==> src/rtl/feature_window_seq.sv <==
// Feature-window sequencer: turns one (start, total) job into a stream of
// half-open windows [win_lo, win_hi) of at most SIMD_NUM*LANE_NUM features.
module feature_window_seq #(
  parameter int SIMD_NUM = 64,
  parameter int LANE_NUM = 32,
  parameter int AW       = 12
) (
  input  logic          clk,
  input  logic          rst_n,
  input  logic          cfg_valid,
  output logic          cfg_ready,
  input  logic          cfg_ini,
  input  logic [AW-1:0] cfg_base,
  input  logic [AW-1:0] cfg_total,
  input  logic          abort,
  output logic          win_valid,
  input  logic          win_ready,
  output logic [AW-1:0] win_lo,
  output logic [AW-1:0] win_hi,
  output logic          win_last,
  output logic          done,
  output logic          err,
  output logic          busy
);

  localparam int WIN = SIMD_NUM * LANE_NUM;
  localparam logic [AW:0] WIN_EXT = (AW+1)'(WIN);

  if (WIN > (2 ** AW)) begin : g_win_too_wide
    $error("feature_window_seq: SIMD_NUM*LANE_NUM exceeds 2**AW");
  end

  typedef enum logic [0:0] {
    IDLE = 1'b0,
    RUN  = 1'b1
  } state_t;

  state_t        state;
  logic [AW-1:0] cur;
  logic [AW-1:0] total;
  logic [AW-1:0] start;
  logic [AW-1:0] next_lo;
  logic [AW:0]   first_end;
  logic [AW:0]   next_end;

  // Returns {last, hi}; the sum is one bit wider so it can never wrap past total.
  function automatic logic [AW:0] win_end(input logic [AW-1:0] lo, input logic [AW-1:0] tot);
    logic [AW:0] sum;
    sum = {1'b0, lo} + WIN_EXT;
    if (sum >= {1'b0, tot}) begin
      win_end = {1'b1, tot};
    end else begin
      win_end = {1'b0, sum[AW-1:0]};
    end
  endfunction

  assign start     = cfg_ini ? {AW{1'b0}} : cfg_base;
  // Only used when the current window is not last, so cur+WIN < total fits in AW bits.
  assign next_lo   = cur + AW'(WIN);
  assign first_end = win_end(start, cfg_total);
  assign next_end  = win_end(next_lo, total);
  assign cfg_ready = (state == IDLE);
  assign busy      = (state == RUN);

  // Job sequencing FSM with registered window outputs and status pulses.
  always_ff @(posedge clk) begin
    if (!rst_n) begin
      state     <= IDLE;
      cur       <= {AW{1'b0}};
      total     <= {AW{1'b0}};
      win_valid <= 1'b0;
      win_lo    <= {AW{1'b0}};
      win_hi    <= {AW{1'b0}};
      win_last  <= 1'b0;
      done      <= 1'b0;
      err       <= 1'b0;
    end else begin
      done <= 1'b0;
      err  <= 1'b0;
      case (state)
        IDLE: begin
          if (cfg_valid) begin
            total <= cfg_total;
            if (start >= cfg_total) begin
              err <= 1'b1;
            end else begin
              cur       <= start;
              win_valid <= 1'b1;
              win_lo    <= start;
              win_hi    <= first_end[AW-1:0];
              win_last  <= first_end[AW];
              state     <= RUN;
            end
          end
        end
        RUN: begin
          if (abort || (win_valid && win_ready && win_last)) begin
            win_valid <= 1'b0;
            done      <= 1'b1;
            state     <= IDLE;
          end else if (win_valid && win_ready) begin
            cur      <= next_lo;
            win_lo   <= next_lo;
            win_hi   <= next_end[AW-1:0];
            win_last <= next_end[AW];
          end
        end
        default: begin
          state     <= IDLE;
          win_valid <= 1'b0;
        end
      endcase
    end
  end

endmodule
==> config.mk <==
export PLATFORM = asap7
export DESIGN_NAME = feature_window_seq
export DESIGN_NICKNAME = d
export VERILOG_FILES = /design/src/rtl/feature_window_seq.sv
export SDC_FILE = /design/constraint.sdc
export NUM_CORES = 1
export LEC_CHECK = 0
export BUFFER_PORTS_ARGS = -buffer_cell BUFx4_ASAP7_75t_R
export CAP_MARGIN = 15
export CORE_ASPECT_RATIO = 1.1
export CORE_UTILIZATION = 35
export CORNER = BC
export DETAILED_ROUTE_END_ITERATION = 8
export GPL_TIMING_DRIVEN = 1
export PLACE_DENSITY_LB_ADDON = 0.3
export SYNTH_ARGS = -nofsm -noshare
export SYNTH_HDL_FRONTEND = slang
export SYNTH_SLANG_ARGS = --single-unit
==> constraint.sdc <==
# times in ps, capacitances in fF
create_clock -name clk -period 290 [get_ports clk]
set_input_delay 14.5 -clock clk [delete_from_list [all_inputs] [get_ports clk]]
set_output_delay 14.5 -clock clk [all_outputs]
set_load 1 [all_outputs]
==> impl_metrics.env, run 1 <==
export IMPL_cts_tree="built"
export IMPL_p_leak_uw=0.0347
export IMPL_clkSinkCount=41
export IMPL_syn_nets=438
export IMPL_max_freq_ghz=3.81
export IMPL_ys_seq_area_share_pct=25.0
export IMPL_port_buffers=59
export IMPL_cts_root_buf="BUFx4"
export IMPL_wirelength_um=1050
export IMPL_m2Wirelength_um=460
export IMPL_instances_no_fill=550
export IMPL_worstPathRequired_ps=320
export IMPL_status="completed"
export IMPL_grt_use_total_pct=6.94
export IMPL_finalSetupViolCount=0
export IMPL_ys_warn_count=1
export IMPL_r2r_start="total[9]$_SDFFE_PN0P_"
export IMPL_cts_max_level=2
export IMPL_period_needed_ps=263
export IMPL_grt_pass1_wl_um=1690
export IMPL_slew_headroom_pct=76.5
export IMPL_num_fill_cells=721
export IMPL_yosys_area_share_xor_xnor_pct=3.73
export IMPL_numCtsBuffers=5
export IMPL_synthAdderAreaFrac_pct=1.37
export IMPL_postRouteAntennaNets=0
export IMPL_ys_ff_latch=41
export IMPL_finalHoldViolations=0
export IMPL_finClkSkew_ps=2.99
export IMPL_p_per_area_nw_per_um2=12700
export IMPL_startpoint="total[9]$_SDFFE_PN0P_"
export IMPL_cts_resized=0
export IMPL_synthSimpleGateAreaFrac_pct=26.3
export IMPL_antenna_cells=0
export IMPL_hpwl_um=818
export IMPL_min_from="cfg_total[6]"
export IMPL_die_y_um=14.2
export IMPL_crit_arrival_ps=293
export IMPL_routedWlPerCell_um=1.90
export IMPL_grt_use_m2_pct=17.2
export IMPL_clkLatencyLatePin_ps=43
export IMPL_final_cell_mix="BUFx4, INVx1, OA211x2"
export IMPL_period_share_pct=90.5
export IMPL_core_area_um2=135
export IMPL_synth_compound_area_share_pct=31.9
export IMPL_grt_max_degree=35
export IMPL_m4_length_um=62
export IMPL_syn_area_um2=47.7
export IMPL_tightest_slew_ps=75.1
export IMPL_cp_end_kind="flop"
export IMPL_gp_congestion=0.542
export IMPL_drt_pre_antenna_iters=3
export IMPL_start_util_pct=35.5
export IMPL_rows=45
export IMPL_dieArea_um2=187
export IMPL_ir_worst_vdd_v=0.00569
export IMPL_slew_violations=0
export IMPL_fp_dieW_um=13.1
export IMPL_power_uw=715
export IMPL_vias_per_cell=6.82
export IMPL_use_m3_pct=13.1
export IMPL_drc=0
export IMPL_drv_cap=0
export IMPL_cts_setup_buffers=0
export IMPL_synth_cell_types=36
export IMPL_grt_busiest_layer="M2"
export IMPL_clk_pin_slew_ps=19
export IMPL_cts_path_max_buffers=2
export IMPL_vias=3752
export IMPL_area_growth_pct=18.2
export IMPL_rsz0062_at_grt="no"
export IMPL_nNetsFinal=489
export IMPL_avgSynthCellArea_um2=0.117
export IMPL_grt_pass1_vias=3426
export IMPL_worst_setup_path_type="reg -> reg"
export IMPL_final_common_cell="BUFx4"
export IMPL_synth_comb_area_leader="compound AO/OA/AOI/OAI gates"
export IMPL_crit_fanout=22
export IMPL_wl_m3_um=493
export IMPL_critPathLaunchType="flop"
export IMPL_drt_initial_drc_count=81
export IMPL_dpl_cell_count=532
export IMPL_io_pins=60
export IMPL_hold_path_class="in -> reg"
export IMPL_use_m4_pct=1.31
export IMPL_syn_instance_count=408
export IMPL_tns_ps=0
export IMPL_grt_overflow=0
export IMPL_drive_gt1_share_pct=40.7
## Yosys cell counts
library cell	instances	area, um^2
AO31x2	3	0.700
OR5x1	1	0.117
BUFx3	4	0.350
AND5x1	3	0.350
AO32x1	1	0.117
AO21x1	19	1.66
INVx4	1	0.0875
XNOR2x1	1	0.175
OA211x2	49	5.72
AOI22x1	4	0.583
NAND3x1	5	0.802
NOR3x1	1	0.160
AND3x1	13	1.14
BUFx6f	6	0.875
OR4x1	4	0.408
INVx1	55	2.41
OAI22x1	1	0.146
AND2x2	17	1.49
OA21x2	11	1.12
AOI211x1	3	0.525
MAJx2	5	0.656
NOR2x1	18	1.57
BUFx4f	1	0.117
AO221x1	4	0.583
XNOR2x2	10	1.60
AOI21x1	1	0.117
DFFHQNx1	41	12.0
OAI21x1	13	1.52
AND4x1	3	0.306
OR2x2	3	0.262
AO22x1	6	0.787
OR3x1	31	2.71
NAND2x1	37	3.24
BUFx2	20	1.46
AOI221x1	8	1.63
INVx2	5	0.292
## where the power goes
group | leakage, uW | total (uW) | switching [uW] | internal [uW]
sequential | 0.00662 | 262 | 21.4 | 241
clock | 0.00134 | 214 | 77.1 | 137
combinational | 0.0268 | 238 | 112 | 127
total | 0.0347 | 715 | 210 | 505
## critical path: stages, from the launching register on
cell      delay (ps)
DFFHQNx1          51
XNOR2x2           30
OA211x2           25
AND4x1            16
AO31x2            16
OR2x2             42
OR3x1             27
OA211x2           28
AOI221x1          11
## worst paths after layout
| kind | depth (start not counted) | to | slack (ps) |
|---|---|---|---|
| setup reg to reg | 8 | win_hi[0]$_SDFFE_PN0P_ | 27 |
| setup / recovery | 8 | win_hi[0]$_SDFFE_PN0P_ | 27 |
| hold reg to reg | 1 | win_hi[8]$_SDFFE_PN0P_ | 43 |
| hold / removal | 2 | total[6]$_SDFFE_PN0P_ | 2 |
## flip-flops by register name, indices dropped and copies added (netlist names)
signal,cells
cur,12
err,1
win_hi,12
busy,1
win_last,1
win_valid,1
total,12
done,1
## kinds of logic after synthesis
logic type,after synthesis
AND/OR/NAND/NOR,136
AO/OA/AOI/OAI,123
buffers and inverters,92
flip-flops,41
XOR/XNOR,11
adder cells (fa/ha/maj),5
## per-stage QoR
stage          area (um^2)  worst slack, ps  utilization, %  hold slack (ps)
2_1_floorplan         47.7             50.0               -             25.0
3_3_place_gp          54.2             37.6            40.3             42.5
3_5_place_dp          54.2             34.5            40.3             42.7
4_1_cts               56.4             28.5            41.9            0.575
5_1_grt               56.4             20.7            41.9           0.0907
6_report              56.4             27.5            41.9             2.12
## layer usage
layer,up-vias,share of wire [%]
M1,1527,-
M2,2006,44
M3,186,47
M4,33,5.9
M5,0,3.1
M6,0,0
M7,-,0
## timing repair
action	4_1_cts	5_1_grt
endpoints found under the hold margin	10	0
hold buffers	10	0
endpoints found under the setup margin	0	0
## final cells by class
class                   count  area [um^2]  area share [%]
clock buffers               8         1.46            2.58
inverters                  61         2.78            4.94
multi-input cells         275         30.2            53.5
flip-flops and latches     41         12.0            21.2
well taps                  90         2.62            4.65
repair buffers             75         7.39            13.1
(Power assumes the default switching activity.)
==> inputs of run 2 (changes only) <==
--- a/config.mk
+++ b/config.mk
@@ -8,7 +8,7 @@
 export BUFFER_PORTS_ARGS = -buffer_cell BUFx4_ASAP7_75t_R
 export CAP_MARGIN = 15
 export CORE_ASPECT_RATIO = 1.1
-export CORE_UTILIZATION = 35
+export CORE_UTILIZATION = 25
 export CORNER = BC
 export DETAILED_ROUTE_END_ITERATION = 8
 export GPL_TIMING_DRIVEN = 1
==> run 2 against run 1 <==
Effect of this change:
- flip-flop and latch count unchanged
- sequential power about the same
- first-iteration DRC count increased by 72%
- largest power group unchanged
- die area increased by 34%
- cell count increased by 2.7%
- highest routed layer unchanged
- critical path type unchanged
- non-clock buffer count unchanged
- register-to-register slack got worse by 4 ps
- utilization decreased by 12 points
==> impl_metrics.env, run 2 (synthesis results as in run 1) <==
export IMPL_die_y_um=16.5
export IMPL_crit_top_cell="OA211x2"
export IMPL_period_needed_ps=267
export IMPL_grt_max_degree=35
export IMPL_antenna_cells=0
export IMPL_fp_dieW_um=15.2
export IMPL_cts_root_buf="BUFx4"
export IMPL_clkLatencyLatePin_ps=43
export IMPL_routedWlPerCell_um=2.02
export IMPL_wirelength_um=1140
export IMPL_critPathLaunchType="flop"
export IMPL_area_growth_pct=17.7
export IMPL_rows=53
export IMPL_drive_gt1_share_pct=40.5
export IMPL_max_freq_ghz=3.75
export IMPL_finClkSkew_ps=3.02
export IMPL_hold_path_class="in -> reg"
export IMPL_path_buf_inv=0
export IMPL_path_delay_family="simple AND/OR/NAND/NOR gates"
export IMPL_cts_tree="built"
export IMPL_cp_slowest_cell="DFFHQNx1"
export IMPL_io_pins=60
export IMPL_crit_arrival_ps=296
export IMPL_drt_initial_drc_count=139
export IMPL_place_area_um2=54.7
export IMPL_slew_headroom_pct=75.2
export IMPL_clkSinkCount=41
export IMPL_finalHoldViolations=0
export IMPL_power_uw=641
export IMPL_grt_overflow=0
export IMPL_hpwl_um=918
export IMPL_drc=0
export IMPL_slowest_delay_ps=51
export IMPL_nNetsFinal=489
export IMPL_crit_fanout=22
export IMPL_vias_per_cell=6.69
export IMPL_gp_congestion=0.541
export IMPL_drt_pre_antenna_iters=4
export IMPL_postRouteAntennaNets=0
export IMPL_cp_end_kind="flop"
export IMPL_final_common_cell="BUFx4"
export IMPL_dieArea_um2=250
export IMPL_worstPathRequired_ps=320
export IMPL_tightest_slew_ps=79.3
export IMPL_status="completed"
export IMPL_grt_pass1_wl_um=1800
export IMPL_rsz0062_at_grt="no"
export IMPL_p_leak_uw=0.0340
export IMPL_core_area_um2=188
export IMPL_start_util_pct=25.4
export IMPL_grt_use_total_pct=5.63
export IMPL_vias=3779
export IMPL_cts_path_max_buffers=2
export IMPL_cts_max_level=2
export IMPL_period_share_pct=92.0
export IMPL_final_cell_area_um2=56.2
export IMPL_final_cell_mix="BUFx4, INVx1, OA211x2"
export IMPL_numCtsBuffers=5
export IMPL_ir_worst_vdd_v=0.00208
export IMPL_drv_cap=0
export IMPL_top_regs="cur (12), total (12), win_hi (12)"
export IMPL_cts_resized=0
export IMPL_tns_ps=0
export IMPL_worst_setup_path_type="reg -> reg"
export IMPL_port_buffers=59
export IMPL_p_per_area_nw_per_um2=11400
export IMPL_clk_pin_slew_ps=19
export IMPL_slew_violations=0
export IMPL_finalSetupViolCount=0
export IMPL_path_cells="XNOR2x2 > OA211x2 > AND2x2 > OA21x2 > OR2x2 > OR3x1 > OA211x2 > AOI221x1"
export IMPL_grt_pass1_vias=3499
-- run 2: changes by cell type in the layout (fill, tap and decap cells not counted), sizes merged --
cell  before  now
BUF       83   81
INV       61   62
-- run 2: timing repair --
action	CTS	global route
hold endpoints to repair	6	3
hold buffers	6	3
setup buffers	0	0
-- run 2: layout make-up --
cell class              count  area [um^2]
clock buffers               6        0.744
clock inverters             1       0.0729
multi-input cells         275         30.2
well taps                 106         3.09
repair buffers             75         7.35
flip-flops and latches     41         12.0
fillers                   882          132
inverters                  61         2.78
-- run 2: worst paths after layout --
kind                     startpoint                      to  slack [ps]  depth (start not counted)
max           total[7]$_SDFFE_PN0P_  win_hi[0]$_SDFFE_PN0P_          23                          8
min reg2reg  win_hi[4]$_SDFFE_PN0P_  win_hi[4]$_SDFFE_PN0P_          43                          1
max reg2reg   total[7]$_SDFFE_PN0P_  win_hi[0]$_SDFFE_PN0P_          23                          8
min                    cfg_total[9]   total[9]$_SDFFE_PN0P_           1                          2
-- run 2: stage by stage --
step	worst slack (ps)	util (%)	cells	hold WS (ps)
after detailed placement	17.7	29.1	549	42.6
after global placement	23.8	29.1	549	42.9
after global routing	18.0	29.9	565	0.208
after floorplan	50.0	-	408	25.0
final	23.3	29.9	565	1.16
after CTS	24.0	29.8	562	0.417
-- run 2: layer usage --
metal / global-route usage [%] / vias to the layer above / wire length, um
M4: 1.35 / 31 / 69
M1: - / 1527 / -
M7: 0 / - / 0
M2: 13.4 / 2064 / 493
M6: 0 / 0 / 0
M3: 10.9 / 157 / 538
M5: 1.73 / 0 / 41
-- run 2: report_power, final --
group / switching (uW) / internal, uW
logic: 113 / 127
registers: 21.5 / 241
clock network: 71.8 / 66.5
==> inputs of run 3 (changes only) <==
--- a/config.mk
+++ b/config.mk
@@ -5,10 +5,11 @@
 export SDC_FILE = /design/constraint.sdc
 export NUM_CORES = 1
 export LEC_CHECK = 0
+export ABC_CLOCK_PERIOD_IN_PS = 340
 export BUFFER_PORTS_ARGS = -buffer_cell BUFx4_ASAP7_75t_R
 export CAP_MARGIN = 15
 export CORE_ASPECT_RATIO = 1.1
-export CORE_UTILIZATION = 25
+export CORE_UTILIZATION = 45
 export CORNER = BC
 export DETAILED_ROUTE_END_ITERATION = 8
 export GPL_TIMING_DRIVEN = 1
==> constraint.sdc (replaced) <==
# times in ps, capacitances in fF
create_clock -name clk -period 340 [get_ports clk]
set_input_delay 17 -clock clk [delete_from_list [all_inputs] [get_ports clk]]
set_output_delay 17 -clock clk [all_outputs]
set_load 1 [all_outputs]
==> run 3 against run 2 <==
Effect of this change:
- flip-flop and latch count unchanged
- clock power fell by 11%
- global-route usage grew 2.4 points
- critical path type unchanged
- highest routed layer unchanged
==> impl_metrics.env, run 3 (synthesis results as in run 1) <==
export IMPL_power_uw=546
export IMPL_top_regs="cur (12), total (12), win_hi (12)"
export IMPL_rsz0062_at_grt="no"
export IMPL_cts_path_max_buffers=2
export IMPL_grt_max_degree=35
export IMPL_use_m4_pct=1.91
export IMPL_p_per_area_nw_per_um2=9990
export IMPL_hold_path_class="in -> reg"
export IMPL_grt_use_total_pct=8.02
export IMPL_tightest_slew_ps=88.7
export IMPL_grt_overflow=0
export IMPL_drc=0
export IMPL_wirelength_um=984
export IMPL_grt_pass1_wl_um=1580
export IMPL_numCtsBuffers=5
export IMPL_area_growth_pct=14.4
export IMPL_vias=3726
export IMPL_dieArea_um2=151
export IMPL_cp_end_kind="flop"
export IMPL_nNetsFinal=479
export IMPL_die_y_um=12.8
export IMPL_drt_initial_drc_count=71
export IMPL_critPathLaunchType="flop"
export IMPL_port_buffers=59
export IMPL_wl_m3_um=465
export IMPL_finalHoldViolations=0
export IMPL_hpwl_um=776
export IMPL_gp_congestion=0.545
export IMPL_m2Wirelength_um=389
export IMPL_fp_dieW_um=11.8
export IMPL_drt_pre_antenna_iters=4
export IMPL_tns_ps=0
export IMPL_clkSinkCount=41
export IMPL_grt_use_m2_pct=18.5
export IMPL_clkLatencyLatePin_ps=40
export IMPL_finClkSkew_ps=3.52
export IMPL_final_cell_mix="BUFx4, INVx1, OA211x2"
export IMPL_ir_worst_vdd_v=0.00314
export IMPL_period_needed_ps=270
export IMPL_grt_pass1_vias=3430
export IMPL_worst_setup_path_type="reg -> reg"
export IMPL_grt_busiest_layer="M2"
export IMPL_period_share_pct=79.3
export IMPL_status="completed"
export IMPL_io_pins=60
export IMPL_antenna_cells=0
export IMPL_instances_no_fill=528
export IMPL_worstPathRequired_ps=367
export IMPL_crit_fanout=22
export IMPL_vias_per_cell=7.06
export IMPL_routedWlPerCell_um=1.86
export IMPL_cts_max_level=2
export IMPL_start_util_pct=46.4
export IMPL_cts_resized=0
export IMPL_use_m3_pct=15.8
export IMPL_slew_violations=0
export IMPL_postRouteAntennaNets=0
export IMPL_drive_gt1_share_pct=39.3
export IMPL_cts_tree="built"
export IMPL_cts_root_buf="BUFx2"
export IMPL_clk_pin_slew_ps=28
export IMPL_p_leak_uw=0.0335
export IMPL_slew_headroom_pct=72.3
export IMPL_drv_cap=0
export IMPL_max_freq_ghz=3.71
export IMPL_m4_length_um=89
export IMPL_crit_arrival_ps=297
export IMPL_rows=39
export IMPL_core_area_um2=103
export IMPL_finalSetupViolCount=0
export IMPL_final_common_cell="BUFx4"
export IMPL_dpl_cell_count=518
## run 3: worst max-delay path, stage by stage, from the launching register on
cell	delay, ps
DFFHQNx1	54
XNOR2x2	30
OA211x2	27
AND2x2	16
OA21x2	17
OR2x2	43
OR3x1	27
OA211x2	28
AOI221x1	11
## run 3: worst paths after layout
path | startpoint | endpoint | slack (ps) | cells after the start
max reg2reg | total[8]$_SDFFE_PN0P_ | win_hi[1]$_SDFFE_PN0P_ | 70 | 8
max | total[8]$_SDFFE_PN0P_ | win_hi[1]$_SDFFE_PN0P_ | 70 | 8
min | cfg_total[1] | total[1]$_SDFFE_PN0P_ | 4 | 2
min reg2reg | win_hi[1]$_SDFFE_PN0P_ | win_hi[1]$_SDFFE_PN0P_ | 43 | 1
## run 3: stage by stage
step                area (um^2)  utilization, %  setup slack, ps  hold WS, ps
floorplan                  47.7               -              100         27.5
global placement           53.6            52.1             44.9         42.3
detailed placement         53.6            52.1             42.8         42.4
CTS                        54.5            52.9             72.9        0.611
global route               54.6            53.1             66.2        0.938
finish                     54.6            53.1             70.3         3.51
## run 3: repair_timing
action,CTS,global route
setup endpoints to repair,0,0
hold buffers,0,2
hold endpoints to repair,0,2
setup buffers,0,0
## run 3: metal layers
layer / share of wire, % / vias to the layer above
M5: 4.1 / 0
M3: 47 / 209
M2: 40 / 1977
M1: - / 1507
M4: 9.0 / 33
M7: 0 / -
M6: 0 / 0
## run 3: cell type report
type | instances | area (um^2)
inverter | 61 | 2.78
sequential | 41 | 12.0
clock buffer | 8 | 0.904
timing repair buffer | 65 | 6.52
fill | 545 | 48.3
tap | 78 | 2.27
multi-input combinational | 275 | 30.2
## run 3: report_power, final
group | internal [uW] | total [uW] | switching, uW
clock network | 63.3 | 123 | 59.4
logic | 106 | 199 | 93.3
registers | 205 | 224 | 19.2
